[config.mk]
export PLATFORM = ihp-sg13g2
export DESIGN_NAME = resize_sequencer
export DESIGN_NICKNAME = d
export VERILOG_FILES = /design/src/rtl/resize_pkg.sv /design/src/rtl/key_debouncer.sv /design/src/rtl/resize_sequencer.sv
export SDC_FILE = /design/constraint.sdc
export NUM_CORES = 1
export LEC_CHECK = 0
export ABC_AREA = 1
export BUFFER_PORTS_ARGS = -buffer_cell sg13g2_buf_4
export CAP_MARGIN = 20
export CORE_ASPECT_RATIO = 0.75
export CORE_MARGIN = 30
export CORE_UTILIZATION = 30
export CTS_BUF_LIST = sg13g2_buf_4 sg13g2_buf_8
export DETAILED_ROUTE_END_ITERATION = 6
export PLACE_DENSITY = 0.44
export SLEW_MARGIN = 10
export SYNTH_ARGS = -nofsm -noshare
export SYNTH_HDL_FRONTEND = slang
export SYNTH_SLANG_ARGS = --single-unit
[constraint.sdc]
create_clock -name clk -period 2.3 [get_ports clk]
set_input_delay 0.46 -clock clk [delete_from_list [all_inputs] [get_ports clk]]
set_output_delay 0.46 -clock clk [all_outputs]
set_load 0.01 [all_outputs]
[src/rtl/resize_pkg.sv]
// ----------------------------------------------------------------------------
// resize_pkg
// Shared definitions for the resize sequencer: the engine mode encodings,
// the sequencer FSM state set, the mode/level widths and the switch-to-mode
// decode used by the pixel-path controller.
// ----------------------------------------------------------------------------
package resize_pkg;

    localparam int MODE_W  = 2;
    localparam int LEVEL_W = 2;

    typedef enum logic [MODE_W-1:0] {
        PASS         = 2'd0,
        ZOOM_IN      = 2'd1,
        ZOOM_OUT_DEC = 2'd2,
        ZOOM_OUT_AVG = 2'd3
    } mode_e;

    typedef enum logic [2:0] {
        IDLE       = 3'd0,
        WAIT_FRAME = 3'd1,
        START      = 3'd2,
        RUN        = 3'd3,
        COMMIT     = 3'd4
    } state_e;

    // Conflicting zoom switches fall back to pass-through; averaging only
    // matters when shrinking the image.
    function automatic mode_e decode_mode(input logic zoom_in,
                                          input logic zoom_out,
                                          input logic use_avg);
        mode_e m;
        if (zoom_in && zoom_out) begin
            m = PASS;
        end else if (zoom_in) begin
            m = ZOOM_IN;
        end else if (zoom_out && use_avg) begin
            m = ZOOM_OUT_AVG;
        end else if (zoom_out) begin
            m = ZOOM_OUT_DEC;
        end else begin
            m = PASS;
        end
        return m;
    endfunction

endpackage

[src/rtl/key_debouncer.sv]
// ----------------------------------------------------------------------------
// key_debouncer
// Synchronizes one raw active-low push button, accepts a new level only after
// it has been stable for DEBOUNCE_CYCLES consecutive cycles, and emits a
// one-cycle press pulse when the accepted level falls (button pressed).
//
// Ports:
//   clk      in   system clock
//   reset    in   synchronous, active-high reset
//   key_n_i  in   raw active-low button, asynchronous to clk
//   press_o  out  one-cycle pulse per accepted press
// ----------------------------------------------------------------------------
module key_debouncer #(
    parameter int DEBOUNCE_CYCLES = 1000000
) (
    input  logic clk,
    input  logic reset,
    input  logic key_n_i,
    output logic press_o
);

    localparam int CNT_W = (DEBOUNCE_CYCLES > 1) ? $clog2(DEBOUNCE_CYCLES) : 1;
    localparam logic [CNT_W-1:0] CNT_LAST = CNT_W'(DEBOUNCE_CYCLES - 1);

    logic [1:0]       sync_q;
    logic             stable_q;
    logic             stable_d;
    logic [CNT_W-1:0] cnt_q;
    logic [CNT_W-1:0] cnt_d;
    logic             press_q;
    logic             press_d;

    // The counter measures how long the synchronized key has disagreed with
    // the accepted level; any agreement restarts the measurement, so short
    // glitches never reach the accepted level.
    always_comb begin
        stable_d = stable_q;
        cnt_d    = '0;
        if (sync_q[1] != stable_q) begin
            if (cnt_q == CNT_LAST) begin
                stable_d = sync_q[1];
            end else begin
                cnt_d = cnt_q + CNT_W'(1);
            end
        end
        press_d = stable_q & ~stable_d;
    end

    // Released (high) is the idle level of the button, so the synchronizer
    // and accepted level come out of reset high to avoid a spurious press.
    always_ff @(posedge clk) begin
        if (reset) begin
            sync_q   <= 2'b11;
            stable_q <= 1'b1;
            cnt_q    <= '0;
            press_q  <= 1'b0;
        end else begin
            sync_q   <= {sync_q[0], key_n_i};
            stable_q <= stable_d;
            cnt_q    <= cnt_d;
            press_q  <= press_d;
        end
    end

    assign press_o = press_q;

endmodule

[src/rtl/resize_sequencer.sv]
// ----------------------------------------------------------------------------
// resize_sequencer
// Turns user switches and zoom keys into a requested {mode, level}, and
// sequences resize-engine jobs so the displayed configuration only changes on
// a frame boundary after the engine has finished.
//
// Ports:
//   clk                   in   system clock
//   reset                 in   synchronous, active-high reset
//   zoom_in_select        in   raw switch
//   zoom_out_select       in   raw switch
//   use_block_avg_select  in   raw switch
//   key_up_n              in   active-low button, level + 1
//   key_down_n            in   active-low button, level - 1
//   frame_start           in   one-cycle pulse at vertical blank
//   engine_start          out  one-cycle job start pulse
//   engine_mode           out  mode of the job being started
//   engine_level          out  level of the job being started
//   engine_done           in   one-cycle job completion pulse
//   display_mode          out  committed mode for the pixel path
//   display_level         out  committed level
//   mode_change_pending   out  request differs from committed configuration
//   error_timeout         out  sticky engine timeout flag
// ----------------------------------------------------------------------------
module resize_sequencer
    import resize_pkg::*;
#(
    parameter int DEBOUNCE_CYCLES = 1000000,
    parameter int MAX_LEVEL       = 2,
    parameter int TIMEOUT_CYCLES  = 2000000
) (
    input  logic               clk,
    input  logic               reset,
    input  logic               zoom_in_select,
    input  logic               zoom_out_select,
    input  logic               use_block_avg_select,
    input  logic               key_up_n,
    input  logic               key_down_n,
    input  logic               frame_start,
    output logic               engine_start,
    output logic [MODE_W-1:0]  engine_mode,
    output logic [LEVEL_W-1:0] engine_level,
    input  logic               engine_done,
    output logic [MODE_W-1:0]  display_mode,
    output logic [LEVEL_W-1:0] display_level,
    output logic               mode_change_pending,
    output logic               error_timeout
);

    localparam logic [LEVEL_W-1:0] MIN_LVL = LEVEL_W'(1);
    localparam logic [LEVEL_W-1:0] MAX_LVL = LEVEL_W'(MAX_LEVEL);
    localparam int TMR_W = (TIMEOUT_CYCLES > 1) ? $clog2(TIMEOUT_CYCLES) : 1;
    localparam logic [TMR_W-1:0] TMR_LAST = TMR_W'(TIMEOUT_CYCLES - 1);

    logic [2:0]         sw_meta_q;
    logic [2:0]         sw_sync_q;
    logic               up_press;
    logic               down_press;
    mode_e              req_mode;
    logic [LEVEL_W-1:0] req_level_q;
    logic [LEVEL_W-1:0] req_level_d;
    logic               req_differs;

    state_e             state_q;
    state_e             state_d;
    mode_e              eng_mode_q;
    mode_e              eng_mode_d;
    logic [LEVEL_W-1:0] eng_level_q;
    logic [LEVEL_W-1:0] eng_level_d;
    mode_e              disp_mode_q;
    mode_e              disp_mode_d;
    logic [LEVEL_W-1:0] disp_level_q;
    logic [LEVEL_W-1:0] disp_level_d;
    logic               pending_q;
    logic               pending_d;
    logic               error_q;
    logic               error_d;
    logic [TMR_W-1:0]   timer_q;
    logic [TMR_W-1:0]   timer_d;

    key_debouncer #(
        .DEBOUNCE_CYCLES(DEBOUNCE_CYCLES)
    ) u_key_up (
        .clk     (clk),
        .reset   (reset),
        .key_n_i (key_up_n),
        .press_o (up_press)
    );

    key_debouncer #(
        .DEBOUNCE_CYCLES(DEBOUNCE_CYCLES)
    ) u_key_down (
        .clk     (clk),
        .reset   (reset),
        .key_n_i (key_down_n),
        .press_o (down_press)
    );

    // Two-flop synchronizer for the switch bank: {avg, zoom_out, zoom_in}.
    always_ff @(posedge clk) begin
        if (reset) begin
            sw_meta_q <= '0;
            sw_sync_q <= '0;
        end else begin
            sw_meta_q <= {use_block_avg_select, zoom_out_select, zoom_in_select};
            sw_sync_q <= sw_meta_q;
        end
    end

    assign req_mode = decode_mode(sw_sync_q[0], sw_sync_q[1], sw_sync_q[2]);

    // Simultaneous up and down presses cancel; otherwise the level saturates
    // at both ends rather than wrapping.
    always_comb begin
        req_level_d = req_level_q;
        if (up_press && !down_press && (req_level_q < MAX_LVL)) begin
            req_level_d = req_level_q + LEVEL_W'(1);
        end else if (down_press && !up_press && (req_level_q > MIN_LVL)) begin
            req_level_d = req_level_q - LEVEL_W'(1);
        end
    end

    always_ff @(posedge clk) begin
        if (reset) begin
            req_level_q <= MIN_LVL;
        end else begin
            req_level_q <= req_level_d;
        end
    end

    assign req_differs = (req_mode != disp_mode_q) || (req_level_q != disp_level_q);

    // Sequencer next-state logic. The display registers are loaded on the
    // transition into COMMIT so the new configuration is visible in the cycle
    // right after engine_done (or after frame_start for a pass-through job).
    always_comb begin
        state_d      = state_q;
        eng_mode_d   = eng_mode_q;
        eng_level_d  = eng_level_q;
        disp_mode_d  = disp_mode_q;
        disp_level_d = disp_level_q;
        pending_d    = pending_q;
        error_d      = error_q;
        timer_d      = timer_q;
        engine_start = 1'b0;
        unique case (state_q)
            IDLE: begin
                timer_d = '0;
                if (req_differs) begin
                    state_d   = WAIT_FRAME;
                    pending_d = 1'b1;
                end
            end
            WAIT_FRAME: begin
                if (!req_differs) begin
                    state_d   = IDLE;
                    pending_d = 1'b0;
                end else if (frame_start) begin
                    eng_mode_d  = req_mode;
                    eng_level_d = req_level_q;
                    if (req_mode == PASS) begin
                        disp_mode_d  = req_mode;
                        disp_level_d = req_level_q;
                        pending_d    = 1'b0;
                        state_d      = COMMIT;
                    end else begin
                        state_d = START;
                    end
                end
            end
            START: begin
                engine_start = 1'b1;
                timer_d      = '0;
                state_d      = RUN;
            end
            RUN: begin
                if (engine_done) begin
                    disp_mode_d  = eng_mode_q;
                    disp_level_d = eng_level_q;
                    pending_d    = 1'b0;
                    state_d      = COMMIT;
                end else if (timer_q == TMR_LAST) begin
                    error_d = 1'b1;
                    state_d = IDLE;
                end else begin
                    timer_d = timer_q + TMR_W'(1);
                end
            end
            COMMIT: begin
                state_d = IDLE;
            end
            default: begin
                state_d = IDLE;
            end
        endcase
    end

    // Sequencer state and committed configuration registers.
    always_ff @(posedge clk) begin
        if (reset) begin
            state_q      <= IDLE;
            eng_mode_q   <= PASS;
            eng_level_q  <= MIN_LVL;
            disp_mode_q  <= PASS;
            disp_level_q <= MIN_LVL;
            pending_q    <= 1'b0;
            error_q      <= 1'b0;
            timer_q      <= '0;
        end else begin
            state_q      <= state_d;
            eng_mode_q   <= eng_mode_d;
            eng_level_q  <= eng_level_d;
            disp_mode_q  <= disp_mode_d;
            disp_level_q <= disp_level_d;
            pending_q    <= pending_d;
            error_q      <= error_d;
            timer_q      <= timer_d;
        end
    end

    assign engine_mode         = eng_mode_q;
    assign engine_level        = eng_level_q;
    assign display_mode        = disp_mode_q;
    assign display_level       = disp_level_q;
    assign mode_change_pending = pending_q;
    assign error_timeout       = error_q;

endmodule

[ihp-sg13g2_excerpts/config.mk]
# From ihp-sg13g2/config.mk (excerpt)
# The design's config.mk overrides what is set with ?=.
export DONT_USE_CELLS += \
sg13g2_lgcp_1 \
sg13g2_sighold \
sg13g2_slgcp_1 \
sg13g2_dfrbp_2
export MIN_ROUTING_LAYER    ?= Metal2
export MAX_ROUTING_LAYER    ?= Metal5
[ihp-sg13g2_excerpts/tech.lef]
# From ihp-sg13g2/lef/sg13g2_tech.lef (excerpt)
LAYER Metal1
  TYPE ROUTING ;
  DIRECTION HORIZONTAL ;
  PITCH 0.42 ;
  WIDTH 0.16 ;
END Metal1
LAYER Metal2
  TYPE ROUTING ;
  DIRECTION VERTICAL ;
  PITCH 0.48 ;
  WIDTH 0.20 ;
END Metal2
LAYER Metal3
  TYPE ROUTING ;
  DIRECTION HORIZONTAL ;
  PITCH 0.42 ;
  WIDTH 0.20 ;
END Metal3
LAYER Metal4
  TYPE ROUTING ;
  DIRECTION VERTICAL ;
  PITCH 0.48 ;
  WIDTH 0.20 ;
END Metal4
LAYER Metal5
  TYPE ROUTING ;
  DIRECTION HORIZONTAL ;
  PITCH 0.42 ;
  WIDTH 0.20 ;
END Metal5
# From ihp-sg13g2/lef/sg13g2_stdcell.lef (excerpt)
SITE CoreSite
  CLASS CORE ;
  SIZE 0.48 BY 3.78 ;
END CoreSite
[ihp-sg13g2_excerpts/setRC.tcl]
# From ihp-sg13g2/setRC.tcl (excerpt)
# kohm/um and pF/um, for estimates until the routed wires are extracted.
set_layer_rc -layer Metal2 -resistance 2.53519E-03 -capacitance 1.69121E-04
set_layer_rc -layer Metal3 -resistance 1.54329E-03 -capacitance 1.82832E-04
set_layer_rc -layer Metal4 -resistance 6.31424E-04 -capacitance 1.66454E-04
set_layer_rc -layer Metal5 -resistance 6.84051E-04 -capacitance 8.57431E-05
set_wire_rc -signal -resistance 2.07259E-03 -capacitance 1.73072E-04
set_wire_rc -clock -resistance 2.48603E-03 -capacitance 1.44812E-04
[ihp-sg13g2_excerpts/cells.lib]
/* An excerpt, not the whole library; the values are those that the flow read. Cells: for some kinds
   of gate, the type with the most total area after synthesis of the first run. It also covers part
   of the worst setup path after synthesis of the first run. Delay tables are given for some arcs of
   that path, cut to the rows and columns near its slews and loads. Everything else is left out. */
/* ihp-sg13g2/lib/sg13g2_stdcell_typ_1p20V_25C.lib */
library (sg13g2_stdcell_typ_1p20V_25C) {
  delay_model : table_lookup;
  capacitive_load_unit (1,pf);
  leakage_power_unit : "1pW";
  time_unit : "1ns";
  voltage_unit : "1V";
  nom_temperature : 25;
  nom_voltage : 1.2;
  operating_conditions (sg13g2_stdcell_typ_1p20V_25C) {
    process : 1;
    temperature : 25;
    voltage : 1.2;
  }
  lu_table_template (TIMING_DELAY_7x7ds1) {
    variable_1 : input_net_transition;
    variable_2 : total_output_net_capacitance;
  }
  cell (sg13g2_dfrbpq_1) {
    area : 48.9888;
    cell_leakage_power : 510.516;
    pin (Q) {
      direction : "output";
      function : "IQ";
      max_capacitance : 0.3;
      timing () {
        related_pin : "CLK";
        timing_sense : non_unate;
        timing_type : rising_edge;
        cell_rise (TIMING_DELAY_7x7ds1) {
          index_1 ("0.0186, 0.0966, 0.174");
          index_2 ("0.001, 0.0234, 0.039");
          values ( \
            "0.156312, 0.221556, 0.264872", \
            "0.193883, 0.259702, 0.303134", \
            "0.219552, 0.28525, 0.328671" \
          );
        }
      }
    }
    pin (CLK) {
      direction : "input";
      capacitance : 0.00276968;
    }
    pin (D) {
      direction : "input";
      capacitance : 0.00141962;
    }
    pin (RESET_B) {
      direction : "input";
      capacitance : 0.00508666;
    }
    ff (IQ,IQN) {
      clear : "RESET_B'";
      clocked_on : "CLK";
      next_state : "D";
    }
  }
  cell (sg13g2_inv_1) {
    area : 5.4432;
    cell_leakage_power : 63.0032;
    pin (Y) {
      direction : "output";
      function : "!(A)";
      max_capacitance : 0.3;
    }
    pin (A) {
      direction : "input";
      capacitance : 0.00286745;
    }
  }
  cell (sg13g2_inv_2) {
    area : 7.2576;
    pin (Y) {
      direction : "output";
      function : "!(A)";
      max_capacitance : 0.6;
      timing () {
        related_pin : "A";
        timing_sense : negative_unate;
        timing_type : combinational;
        cell_fall (TIMING_DELAY_7x7ds1) {
          index_1 ("0.0966, 0.174, 0.3294, 0.6408");
          index_2 ("0.001, 0.0468");
          values ( \
            "0.0342181, 0.117249", \
            "0.0429622, 0.15119", \
            "0.0539328, 0.201876", \
            "0.0687964, 0.27678" \
          );
        }
      }
    }
    pin (A) {
      direction : "input";
      capacitance : 0.00567488;
    }
  }
  cell (sg13g2_nand2_1) {
    area : 7.2576;
    cell_leakage_power : 81.2456;
    pin (Y) {
      direction : "output";
      function : "!(A*B)";
      max_capacitance : 0.3;
    }
    pin (A) {
      direction : "input";
      capacitance : 0.00288593;
    }
    pin (B) {
      direction : "input";
      capacitance : 0.00297812;
    }
  }
  cell (sg13g2_nand4_1) {
    area : 10.8864;
    pin (Y) {
      direction : "output";
      function : "!(A*B*C*D)";
      max_capacitance : 0.3;
      timing () {
        related_pin : "A";
        timing_sense : negative_unate;
        timing_type : combinational;
        cell_fall (TIMING_DELAY_7x7ds1) {
          index_1 ("0.0966, 0.174");
          index_2 ("0.001, 0.0234");
          values ( \
            "0.0832838, 0.269501", \
            "0.101703, 0.302745" \
          );
        }
      }
    }
    pin (A) {
      direction : "input";
      capacitance : 0.00287103;
    }
    pin (B) {
      direction : "input";
      capacitance : 0.00301034;
    }
    pin (C) {
      direction : "input";
      capacitance : 0.00302907;
    }
    pin (D) {
      direction : "input";
      capacitance : 0.00299934;
    }
  }
  cell (sg13g2_nor2_1) {
    area : 7.2576;
    cell_leakage_power : 82.9235;
    pin (Y) {
      direction : "output";
      function : "!(A+B)";
      max_capacitance : 0.3;
      timing () {
        related_pin : "B";
        timing_sense : negative_unate;
        timing_type : combinational;
        cell_rise (TIMING_DELAY_7x7ds1) {
          index_1 ("0.0186, 0.0966");
          index_2 ("0.001, 0.0234");
          values ( \
            "0.0354437, 0.167884", \
            "0.0583183, 0.203188" \
          );
        }
        cell_fall (TIMING_DELAY_7x7ds1) {
          index_1 ("0.0186, 0.0966");
          index_2 ("0.001, 0.0234, 0.039");
          values ( \
            "0.0219387, 0.0737406, 0.108211", \
            "0.0431965, 0.119781, 0.157191" \
          );
        }
      }
    }
    pin (A) {
      direction : "input";
      capacitance : 0.00304068;
    }
    pin (B) {
      direction : "input";
      capacitance : 0.00291906;
    }
  }
}
Cells and area after synthesis of the first run, for the excerpt's cell types.
Cells by type: dfrbpq_1 (number 90, area 4409.0 um^2); nor2_1 (number 82, area 595.1 um^2); inv_1 (number 82, area 446.3 um^2); nand2_1 (number 48, area 348.4 um^2); nand4_1 (number 12, area 130.6 um^2); inv_2 (number 2, area 14.5 um^2); types not in the excerpt (19) (number 182, area 1743.6 um^2); all cells (number 498, area 7687.6 um^2).

Slew, load and delay along the worst setup path after synthesis of the first run. No wires, ideal clock.

Path type: reg-to-reg. Clock arrival at the launching flip-flop: 0.0000 ns.

Arc by arc: dfrbpq_1 (timing arc CLK to Q, transitions rise to rise, input transition 0.0000 ns, fanout 4, load 0.0121 pF, cell delay 0.1795 ns); nand3_1 (timing arc B to Y, transitions rise to fall, input transition 0.0596 ns, fanout 3, load 0.0111 pF, cell delay 0.1298 ns); nor3_2 (timing arc C to Y, transitions fall to rise, input transition 0.1164 ns, fanout 4, load 0.0118 pF, cell delay 0.1246 ns); nand4_1 (timing arc A to Y, transitions rise to fall, input transition 0.1221 ns, fanout 3, load 0.0111 pF, cell delay 0.1752 ns); nor3_2 (timing arc C to Y, transitions fall to rise, input transition 0.1660 ns, fanout 4, load 0.0118 pF, cell delay 0.1360 ns); nand4_1 (timing arc A to Y, transitions rise to fall, input transition 0.1286 ns, fanout 4, load 0.0138 pF, cell delay 0.2011 ns); nor4_2 (timing arc D to Y, transitions fall to rise, input transition 0.1941 ns, fanout 6, load 0.0206 pF, cell delay 0.2330 ns); inv_2 (timing arc A to Y, transitions rise to fall, input transition 0.2459 ns, fanout 1, load 0.0055 pF, cell delay 0.0604 ns); nor2_2 (timing arc B to Y, transitions fall to rise, input transition 0.0466 ns, fanout 2, load 0.0060 pF, cell delay 0.0546 ns); nor2_1 (timing arc B to Y, transitions rise to fall, input transition 0.0476 ns, fanout 1, load 0.0028 pF, cell delay 0.0349 ns); nor2_1 (timing arc B to Y, transitions fall to rise, input transition 0.0258 ns, fanout 1, load 0.0014 pF, cell delay 0.0400 ns).

Data arrival time: 1.3692 ns. Data required time: 2.1800 ns. Setup slack: 0.8109 ns.

==> flow_summary.toml, run 1 <==
[timing]
drv_fanout = 1
relSlewSlack_pct = 87.5
skew_ps = 4.16
worst_pin_slew_ps = 312
rsz0062_at_grt = "no"
hold_viol_final = 0
final-setup-viol-count = 0
fin_crit_ps = 1800
setup_tns_ps = 0
post-route-period-util_pct = 78.1
max_freq_mhz = 557
final_max_slew_viol_count = 0

[cells_and_area]
drive_gt1_share_pct = 7.14
nNetsFinal = 635
syn_to_final_growth_pct = 17.7
num_antenna_cells = 0

[yosys]
synthesis.area_sq_mm = 0.00769
yosys_register_bits = 90
syn_area_per_cell_sq_um = 15.4
ys_seq_area_share_pct = 57.4
synth_cell_types = 25
ys_warn_count = 1
synth_cells = 498

[clocking]
clk_pin_slew_ps = 30
clkSinkCount = 90
cts_tree = "done"
cts_resized = 0
holdBufCountCts = 0
cts_max_level = 4
cts-root-buf = "buf_8"
numCtsBuffers = 17
postCtsSetupBuffers = 0
clk_latency_ps = 230
cts_max_path_buffers = 2

[power]
power_density_mw_per_mm2 = 397
vdd_drop_max_uv = 5290
total_power_mw = 3.59
p_leak_nw = 1020

[drt]
wire_per_inst_um = 17.8
routed_via_density = 5.17
drc = 0
ant_nets = 0
wl_metal3_mm = 5.54
routed_wl_mm = 11.2
vias = 3259
wl_metal4_um = 44
first_pass_iters = 4
drt_iter0_drc = 89
drt-metal2-wl_mm = 5.66

[critical_path]
path_max_fanout = 4
start_kind = "flop"
worstReg2RegStart = "u_key_down.cnt_q[0]"
timing.rr.end = "u_key_down.cnt_q[18]"
crit_required_ps = 2410
cp-startpoint = "u_key_down.cnt_q[0]"
worstSetupPathType = "flop to flop"
r2r_setup_slack_ps = 500
worstPathArrival_ps = 1900
worst_setup_path_end_kind = "flop"
ff2ff_path_depth = 10

[status]
outcome = "finished, violations left"
failed_checks = "fanout limit"

[global_route]
grt_pass1_wl_mm = 19.0
grt_pass1_vias = 3321
grt_max_degree = 17
antenna_found_initial = 0
grt_use_total_pct = 3.29
gr-total-overflow = 0

[place]
gp_congestion = 0.479
hpwl_mm = 8.57
io_buffers = 19

[floorplanning]
io_pins = 20
fp-row-count = 36
die_w_um = 245
dieArea_sq_mm = 0.0486
die_h_um = 199
nWellTaps = 0
start_util_pct = 30.6
core_area_sq_mm = 0.0251

[worst_hold_path]
holdPathStages = 1
holdPathEnd = "sw_sync_q[0]"
hold_path.class = "flop to flop"
min_from = "sw_meta_q[0]"

[run]
drv_cap = 0
==> worst max-delay path by stage <==
| stage | to | cells after the start |
|---|---|---|
| after floorplan | u_key_up.cnt_q[17] | 10 |
| after global placement | u_key_down.cnt_q[17] | 10 |
| after detailed placement | u_key_down.cnt_q[18] | 10 |
| after CTS | u_key_down.cnt_q[18] | 10 |
| after global routing | u_key_down.cnt_q[18] | 10 |
| final | u_key_down.cnt_q[18] | 10 |
==> final cells by class <==
cell class	count	area [sq um]
tie	90	653
clock inverter	6	32.7
fill	1673	16000
clock buffer	17	401
multi-input combinational	317	2770
timing repair buffer	26	327
inverter	84	461
sequential	90	4410
==> where the power goes <==
| group | switching [mW] | internal [mW] |
|---|---|---|
| clock | 0.400 | 0.546 |
| combinational | 0.238 | 0.153 |
| sequential | 0.0386 | 2.21 |
| total | 0.676 | 2.91 |
==> cells in the mapped netlist <==
master    count  area [sq um]
nand2_1      48           348
a21o_1        1          12.7
dfrbpq_1     90          4410
a21oi_1      35           318
nor3_2        4          65.3
a22oi_1       1          10.8
nand4_1      12           131
tiehi         1          7.26
and2_1        1          9.07
nor3_1       60           544
nand3_1      12           109
and3_1        3          38.1
inv_1        82           446
inv_2         2          14.5
nand2b_1      9          81.6
xnor2_1       3          43.5
nor2b_1      14           127
nor2_1       82           595
nor4_2        1          21.8
buf_1         6          43.5
nor2_2        1          10.9
nand2_2       1          10.9
o21ai_1      18           163
nor4_1        9          98.0
xor2_1        2          29.0
==> through the flow <==
step	worst slack [ps]	hold slack (ps)	std cells	util, %	instance area, sq um
floorplan	811	246	587	-	8330
global placement	433	256	607	34.4	8620
detailed placement	485	254	607	34.4	8620
CTS	457	263	630	36.1	9050
global route	162	275	630	36.1	9050
finish	504	261	630	36.1	9050
==> routing by layer <==
metal | global-route usage, % | vias to the layer above | share of wire, %
Metal1 | - | 1859 | -
Metal2 | 7.15 | 1386 | 50
Metal3 | 6.10 | 14 | 49
Metal4 | 0 | 0 | 0.39
Metal5 | 0 | - | 0
==> critical path, stage by stage (launching register included) <==
cell and delay (ps):
dfrbpq_1 200, nand2_1 80, nor3_1 180, nand4_1 180
nor3_1 200, nand4_1 180, nor3_1 200, nand3_1 220
nor3_1 130, nor2b_1 50, nor2_1 50
==> flip-flops by register name, summed over array words and instances (netlist names) <==
signal / flops
display_level: 2
display_mode: 2
engine_level: 2
engine_mode: 2
error_timeout: 1
mode_change_pending: 1
req_level_q: 2
state_q: 3
sw_meta_q: 3
sw_sync_q: 3
timer_q: 21
u_key_down.cnt_q: 20
u_key_down.press_o: 1
u_key_down.stable_q: 1
u_key_down.sync_q: 2
u_key_up.cnt_q: 20
u_key_up.press_o: 1
u_key_up.stable_q: 1
u_key_up.sync_q: 2
==> placed cells by master, fill, tap and decap left out, types with 12 or more instances in the layout <==
master    instances
nand4_1          12
dfrbpq_1         90
a21oi_1          35
nor3_1           60
buf_8            17
buf_4            19
nand2_1          48
nor2_1           82
tiehi            90
nand3_1          12
nor2b_1          14
o21ai_1          18
inv_1            88
==> logic make-up (layout without fill, tap and decap cells) <==
kind of cell / count (synthesis) / after routing / share of synthesized area (%)
compound gates: 55 / 55 / 6.56
xor+xnor: 5 / 5 / 0.944
simple gates: 257 / 257 / 28.5
flops: 90 / 90 / 57.4
other cells: 1 / 90 / 0.0944
buf+inv: 90 / 133 / 6.56
Power figures use the tool's default switching activity.
==> run 2: changes to the inputs <==
- ABC_AREA: 1 -> 0
- PLACE_DENSITY: 0.44 -> 0.43
- clock period: 2.3 -> 1.9 ns (I/O delays scaled with it)
==> run 2 against run 1 <==
  * Clock power grew 22%
  * Total power grew 9.2%
  * Sequential cell count is the same
  * Wire length grew 4.6%
  * Critical path type unchanged
  * The flow still finishes with violations (fanout limit)
  * Largest cell class unchanged
==> flow_summary.toml, run 2 <==
[status]
outcome = "finished, violations left"
failed_checks = "fanout limit"

[clocking]
clk_latency_ps = 230
cts_max_path_buffers = 2
clkSinkCount = 90
numCtsBuffers = 17
cts-root-buf = "buf_8"
holdBufCountCts = 0
cts_tree = "done"
postCtsSetupBuffers = 0
cts_max_level = 4
cts_resized = 0
clk_pin_slew_ps = 30

[yosys]
syn_area_per_cell_sq_um = 17.5
yosysMostFrequentCell = "dfrbpq_1"
yosysTopAreaCell = "dfrbpq_1"
synth_comb_area_leader = "simple AND/OR/NAND/NOR gates"
synth_compound_area_share_pct = 4.29
synthXorXnorAreaFrac_pct = 10.2
synth.area.top_cells = "dfrbpq_1 53%, nor2_1 6.1%, xnor2_1 5.8%, xor2_1 4.4%, nor4_1 2.5%"
ys_seq_area_share_pct = 53.2
synth_cell_types = 33
yosys.area_share.simple_pct = 25.2
synth_cells = 472
ys.flop_type = "dfrbpq_1"
synth_common_cells = "90 x dfrbpq_1, 70 x nor2_1, 33 x xnor2_1"
yosys-mux-area-fraction_pct = 1.75
synth_top_area_share_pct = 53.2
ys_warn_count = 1
yosys_register_bits = 90
synthesis.area_sq_mm = 0.00828

[drt]
routed_via_density = 5.33
wl_metal3_mm = 5.74
drt-metal2-wl_mm = 5.97
drc = 0
vias = 3148
wl_metal4_um = 53
drt_iter0_drc = 82
first_pass_iters = 4
wire_per_inst_um = 19.9
ant_nets = 0
routed_wl_mm = 11.8

[timing]
final-setup-viol-count = 0
drv_fanout = 1
skew_ps = 2.41
post-route-period-util_pct = 80.2
max_freq_mhz = 656
setup_tns_ps = 0
fin_crit_ps = 1520
final_max_slew_viol_count = 0
layout_setup_ws_ps = 376
rsz0062_at_grt = "no"
worst_pin_slew_ps = 375
hold_viol_final = 0
relSlewSlack_pct = 85.1

[floorplanning]
fp-row-count = 38
die_h_um = 204
nWellTaps = 0
die_w_um = 252
io_pins = 20
dieArea_sq_mm = 0.0513
core_area_sq_mm = 0.0275
start_util_pct = 30.1

[worst_hold_path]
hold_path.class = "flop to flop"
holdPathStages = 1

[cells_and_area]
syn_to_final_growth_pct = 14.1
top_register = "timer_q"
largest_registers = "timer_q x21, u_key_down.cnt_q x20, u_key_up.cnt_q x20"
utilization_pct = 34.3
largest_reg_flops = 21
drive_gt1_share_pct = 7.61
layout_common_cells = "90 x dfrbpq_1, 90 x tiehi, 70 x nor2_1, 33 x xnor2_1, 29 x inv_1"
num_antenna_cells = 0
nNetsFinal = 596

[run]
drv_cap = 0

[critical_path]
worstSetupPathType = "flop to flop"
worstPathArrival_ps = 1640
worst_setup_path_end_kind = "flop"
path_max_fanout = 5
ff2ff_path_depth = 6
crit_required_ps = 2010
worstPathCellList = "and4_1 -> nand4_1 -> nor4_2 -> nand4_1 -> xnor2_1 -> nor2_2"
cpMostUsedCell = "nand4_1"
critPathSlowestCell = "nand4_1"
crit_path_max_incr_delay_ps = 300
start_kind = "flop"

[power]
power_density_mw_per_mm2 = 415
total_power_mw = 3.92
p_leak_nw = 1160
vdd_drop_max_uv = 4420

[global_route]
grt_pass1_vias = 3322
grt_use_total_pct = 3.29
gr-total-overflow = 0
grt_max_degree = 17
grt_pass1_wl_mm = 19.5
antenna_found_initial = 0

[place]
place_ws_ps = 343
io_buffers = 19
hpwl_mm = 8.84
gp_congestion = 0.469
[run 2: final timing paths]
check / slack (ps) / endpoint / start
max: 380 / u_key_up.cnt_q[19] / u_key_up.cnt_q[0]
min: 260 / sw_sync_q[1] / sw_meta_q[1]
max reg2reg: 380 / u_key_up.cnt_q[19] / u_key_up.cnt_q[0]
min reg2reg: 260 / sw_sync_q[1] / sw_meta_q[1]
[run 2: power breakdown]
group | internal [mW] | switching [mW] | total, mW
Sequential | 2.58 | 0.0166 | 2.59
Combinational | 0.0677 | 0.110 | 0.178
Clock | 0.661 | 0.488 | 1.15
[run 2: metrics by stage]
stage,hold slack (ps),area (sq um),instances
final,258,9450,591
after global routing,260,9450,591
after CTS,261,9450,591
after detailed placement,250,9020,568
after global placement,251,9020,568
after floorplan,246,8930,561
[run 2: area by class of cell]
cell class / instances / area, sq um
clock buffer: 17 / 401
timing repair buffer: 36 / 401
fill: 1789 / 18100
clock inverter: 6 / 32.7
sequential: 90 / 4410
inverter: 23 / 125
multi-input combinational: 329 / 3430
tie: 90 / 653
[run 2: per-layer routing]
layer | track usage, % | share of wire [%] | vias to the layer above
Metal1 | - | - | 1789
Metal2 | 6.99 | 51 | 1345
Metal3 | 6.21 | 49 | 14
Metal4 | 0 | 0.45 | 0
Metal5 | 0 | 0 | -
[run 2: kinds of logic after synthesis]
family                 Yosys count
other                            1
XOR/XNOR                        58
flip-flops                      90
AND/OR/NAND/NOR                228
AO/OA/AOI/OAI                   35
buffers and inverters           52
multiplexers                     8
[run 2: worst max-delay path, delay by kind of cell, from the launching register on]
| family | cells | cell delay, ps |
|---|---|---|
| XOR/XNOR | 1 | 130 |
| AND/OR/NAND/NOR | 5 | 1050 |
| flip-flops | 1 | 220 |
==> run 3: changes to the inputs <==
- PLACE_DENSITY: 0.43 -> 0.45
- clock period: 1.9 -> 1.3 ns (I/O delays scaled with it)
==> run 3 against run 2 <==
  * The flow still finishes with violations (fanout limit)
  * Core utilization is 2.4 points higher
  * Hold slack lost 80 ps
  * Critical path depth rose by 2
  * Via count rose by 8.5%
  * Sequential share of layout area shrank 3.0 points
==> flow_summary.toml, run 3 (synthesized netlist as in run 2, its figures left out) <==
[timing]
max_freq_mhz = 800
hold_viol_final = 0
fin_crit_ps = 1250
timing.hold.ws_ps = 177
layout_setup_ws_ps = 50.7
final_max_slew_viol_count = 0
rsz0062_at_grt = "yes"
post-route-period-util_pct = 96.1
skew_ps = 5.11
drv_fanout = 1
relSlewSlack_pct = 91.6
worst_pin_slew_ps = 212
final-setup-viol-count = 0

[critical_path]
ff2ff_path_depth = 8
worst_setup_path_end_kind = "flop"
critPathSlowestCell = "dfrbpq_1"
crit_path_max_incr_delay_ps = 180
worstPathArrival_ps = 1360
worstPathCellList = "and4_1 -> nand4_1 -> buf_1 -> nor4_2 -> buf_2 -> nand3_1 -> xor2_1 -> nor2_1"
start_kind = "flop"
worstReg2RegStart = "u_key_up.cnt_q[1]"
crit_required_ps = 1410
cp-startpoint = "u_key_up.cnt_q[1]"
worstSetupPathType = "flop to flop"
path_max_fanout = 4

[place]
io_buffers = 19
hpwl_mm = 9.34
place_ws_ps = -40.7
placed_area_sq_mm = 0.00939
gp_congestion = 0.468

[cells_and_area]
fillCellCount = 1754
top_register = "timer_q"
syn_to_final_growth_pct = 22.2
drive_gt1_share_pct = 12.1
final_area_sq_mm = 0.0101
utilization_pct = 36.8
nNetsFinal = 665
final_common_cell = "tiehi"
largest_reg_flops = 21
largest_registers = "timer_q x21, u_key_down.cnt_q x20, u_key_up.cnt_q x20"
layout_common_cells = "90 x tiehi, 83 x dfrbpq_1, 69 x buf_1, 68 x nor2_1, 33 x xnor2_1"
num_antenna_cells = 0

[worst_hold_path]
min_from = "use_block_avg_select"
hold_path.class = "primary input to flop"
holdPathStages = 2

[global_route]
grt_pass1_vias = 3574
antenna_found_initial = 0
grt_pass1_wl_mm = 20.4
grt_max_degree = 17
gr-total-overflow = 0
grt_use_total_pct = 3.41

[power]
p_leak_nw = 1120
total_power_mw = 5.79
vdd_drop_max_uv = 7370
power_density_mw_per_mm2 = 572

[floorplanning]
core_area_sq_mm = 0.0275
fp-row-count = 38
io_pins = 20
die_h_um = 204
nWellTaps = 0
die_w_um = 252
dieArea_sq_mm = 0.0513
start_util_pct = 30.1

[drt]
drc = 0
routed_wl_mm = 12.7
ant_nets = 0
first_pass_iters = 4
routed_via_density = 5.17
vias = 3415
wire_per_inst_um = 19.2
drt_iter0_drc = 119

[status]
failed_checks = "fanout limit"
outcome = "finished, violations left"

[clocking]
clk_pin_slew_ps = 30
cts_max_path_buffers = 2
numCtsBuffers = 17
cts_tree = "done"
cts_max_level = 4
clkSinkCount = 90
cts-root-buf = "buf_8"
clk_latency_ps = 230
holdBufCountCts = 0

[run]
drv_cap = 0
[run 3: changes by cell type in the layout (fill, tap and decap cells not counted), moves of 6 or more]
cell,before,now
nor4_2,3,9
dfrbpq_2,0,7
buf_2,1,13
dfrbpq_1,90,83
nor4_1,19,13
buf_1,16,69
[run 3: cell type report]
cell class | count | area [sq um] | share of cell area, %
clock buffer | 17 | 401 | 3.96
clock inverter | 6 | 32.7 | 0.323
inverter | 23 | 125 | 1.24
multi-input combinational | 329 | 3520 | 34.7
sequential | 90 | 4420 | 43.7
tie | 90 | 653 | 6.45
timing repair buffer | 105 | 971 | 9.59
[run 3: final timing paths]
kind / to / slack (ps)
setup / recovery: u_key_up.cnt_q[18] / 50
hold / removal: sw_meta_q[2] / 180
setup reg to reg: u_key_up.cnt_q[18] / 50
hold reg to reg: sw_sync_q[1] / 260
[run 3: worst max-delay path: cells and delay by family, from the launching register on]
kind	cells	cell delay, ps
xor gates and xnor gates	1	110
and+or+nand+nor	5	600
buffers and inverters	2	250
DFF	1	180
[run 3: through the flow]
stage          TNS [ps]  std cells
3_5_place_dp       -394        613
2_1_floorplan         0        561
6_report              0        660
3_3_place_gp       -196        613
5_1_grt           -93.6        660
4_1_cts               0        638
[run 3: where the power goes]
group	switching (mW)	internal [mW]	total (mW)
registers	0.0139	3.77	3.78
logic	0.186	0.137	0.323
clock network	0.720	0.966	1.69
total	0.920	4.87	5.79
[run 3: timing repair]
item                       CTS  global route
setup endpoints to repair   20            65
gates resized for setup      2            25
pin swaps                    1            22
setup buffers                2            23
[run 3: layer usage]
metal / vias to the layer above / global-route usage [%] / wire [um]
Metal1: 1931 / - / -
Metal2: 1468 / 7.57 / 6610
Metal3: 16 / 6.19 / 5990
Metal4: 0 / 0 / 82
Metal5: - / 0 / 0
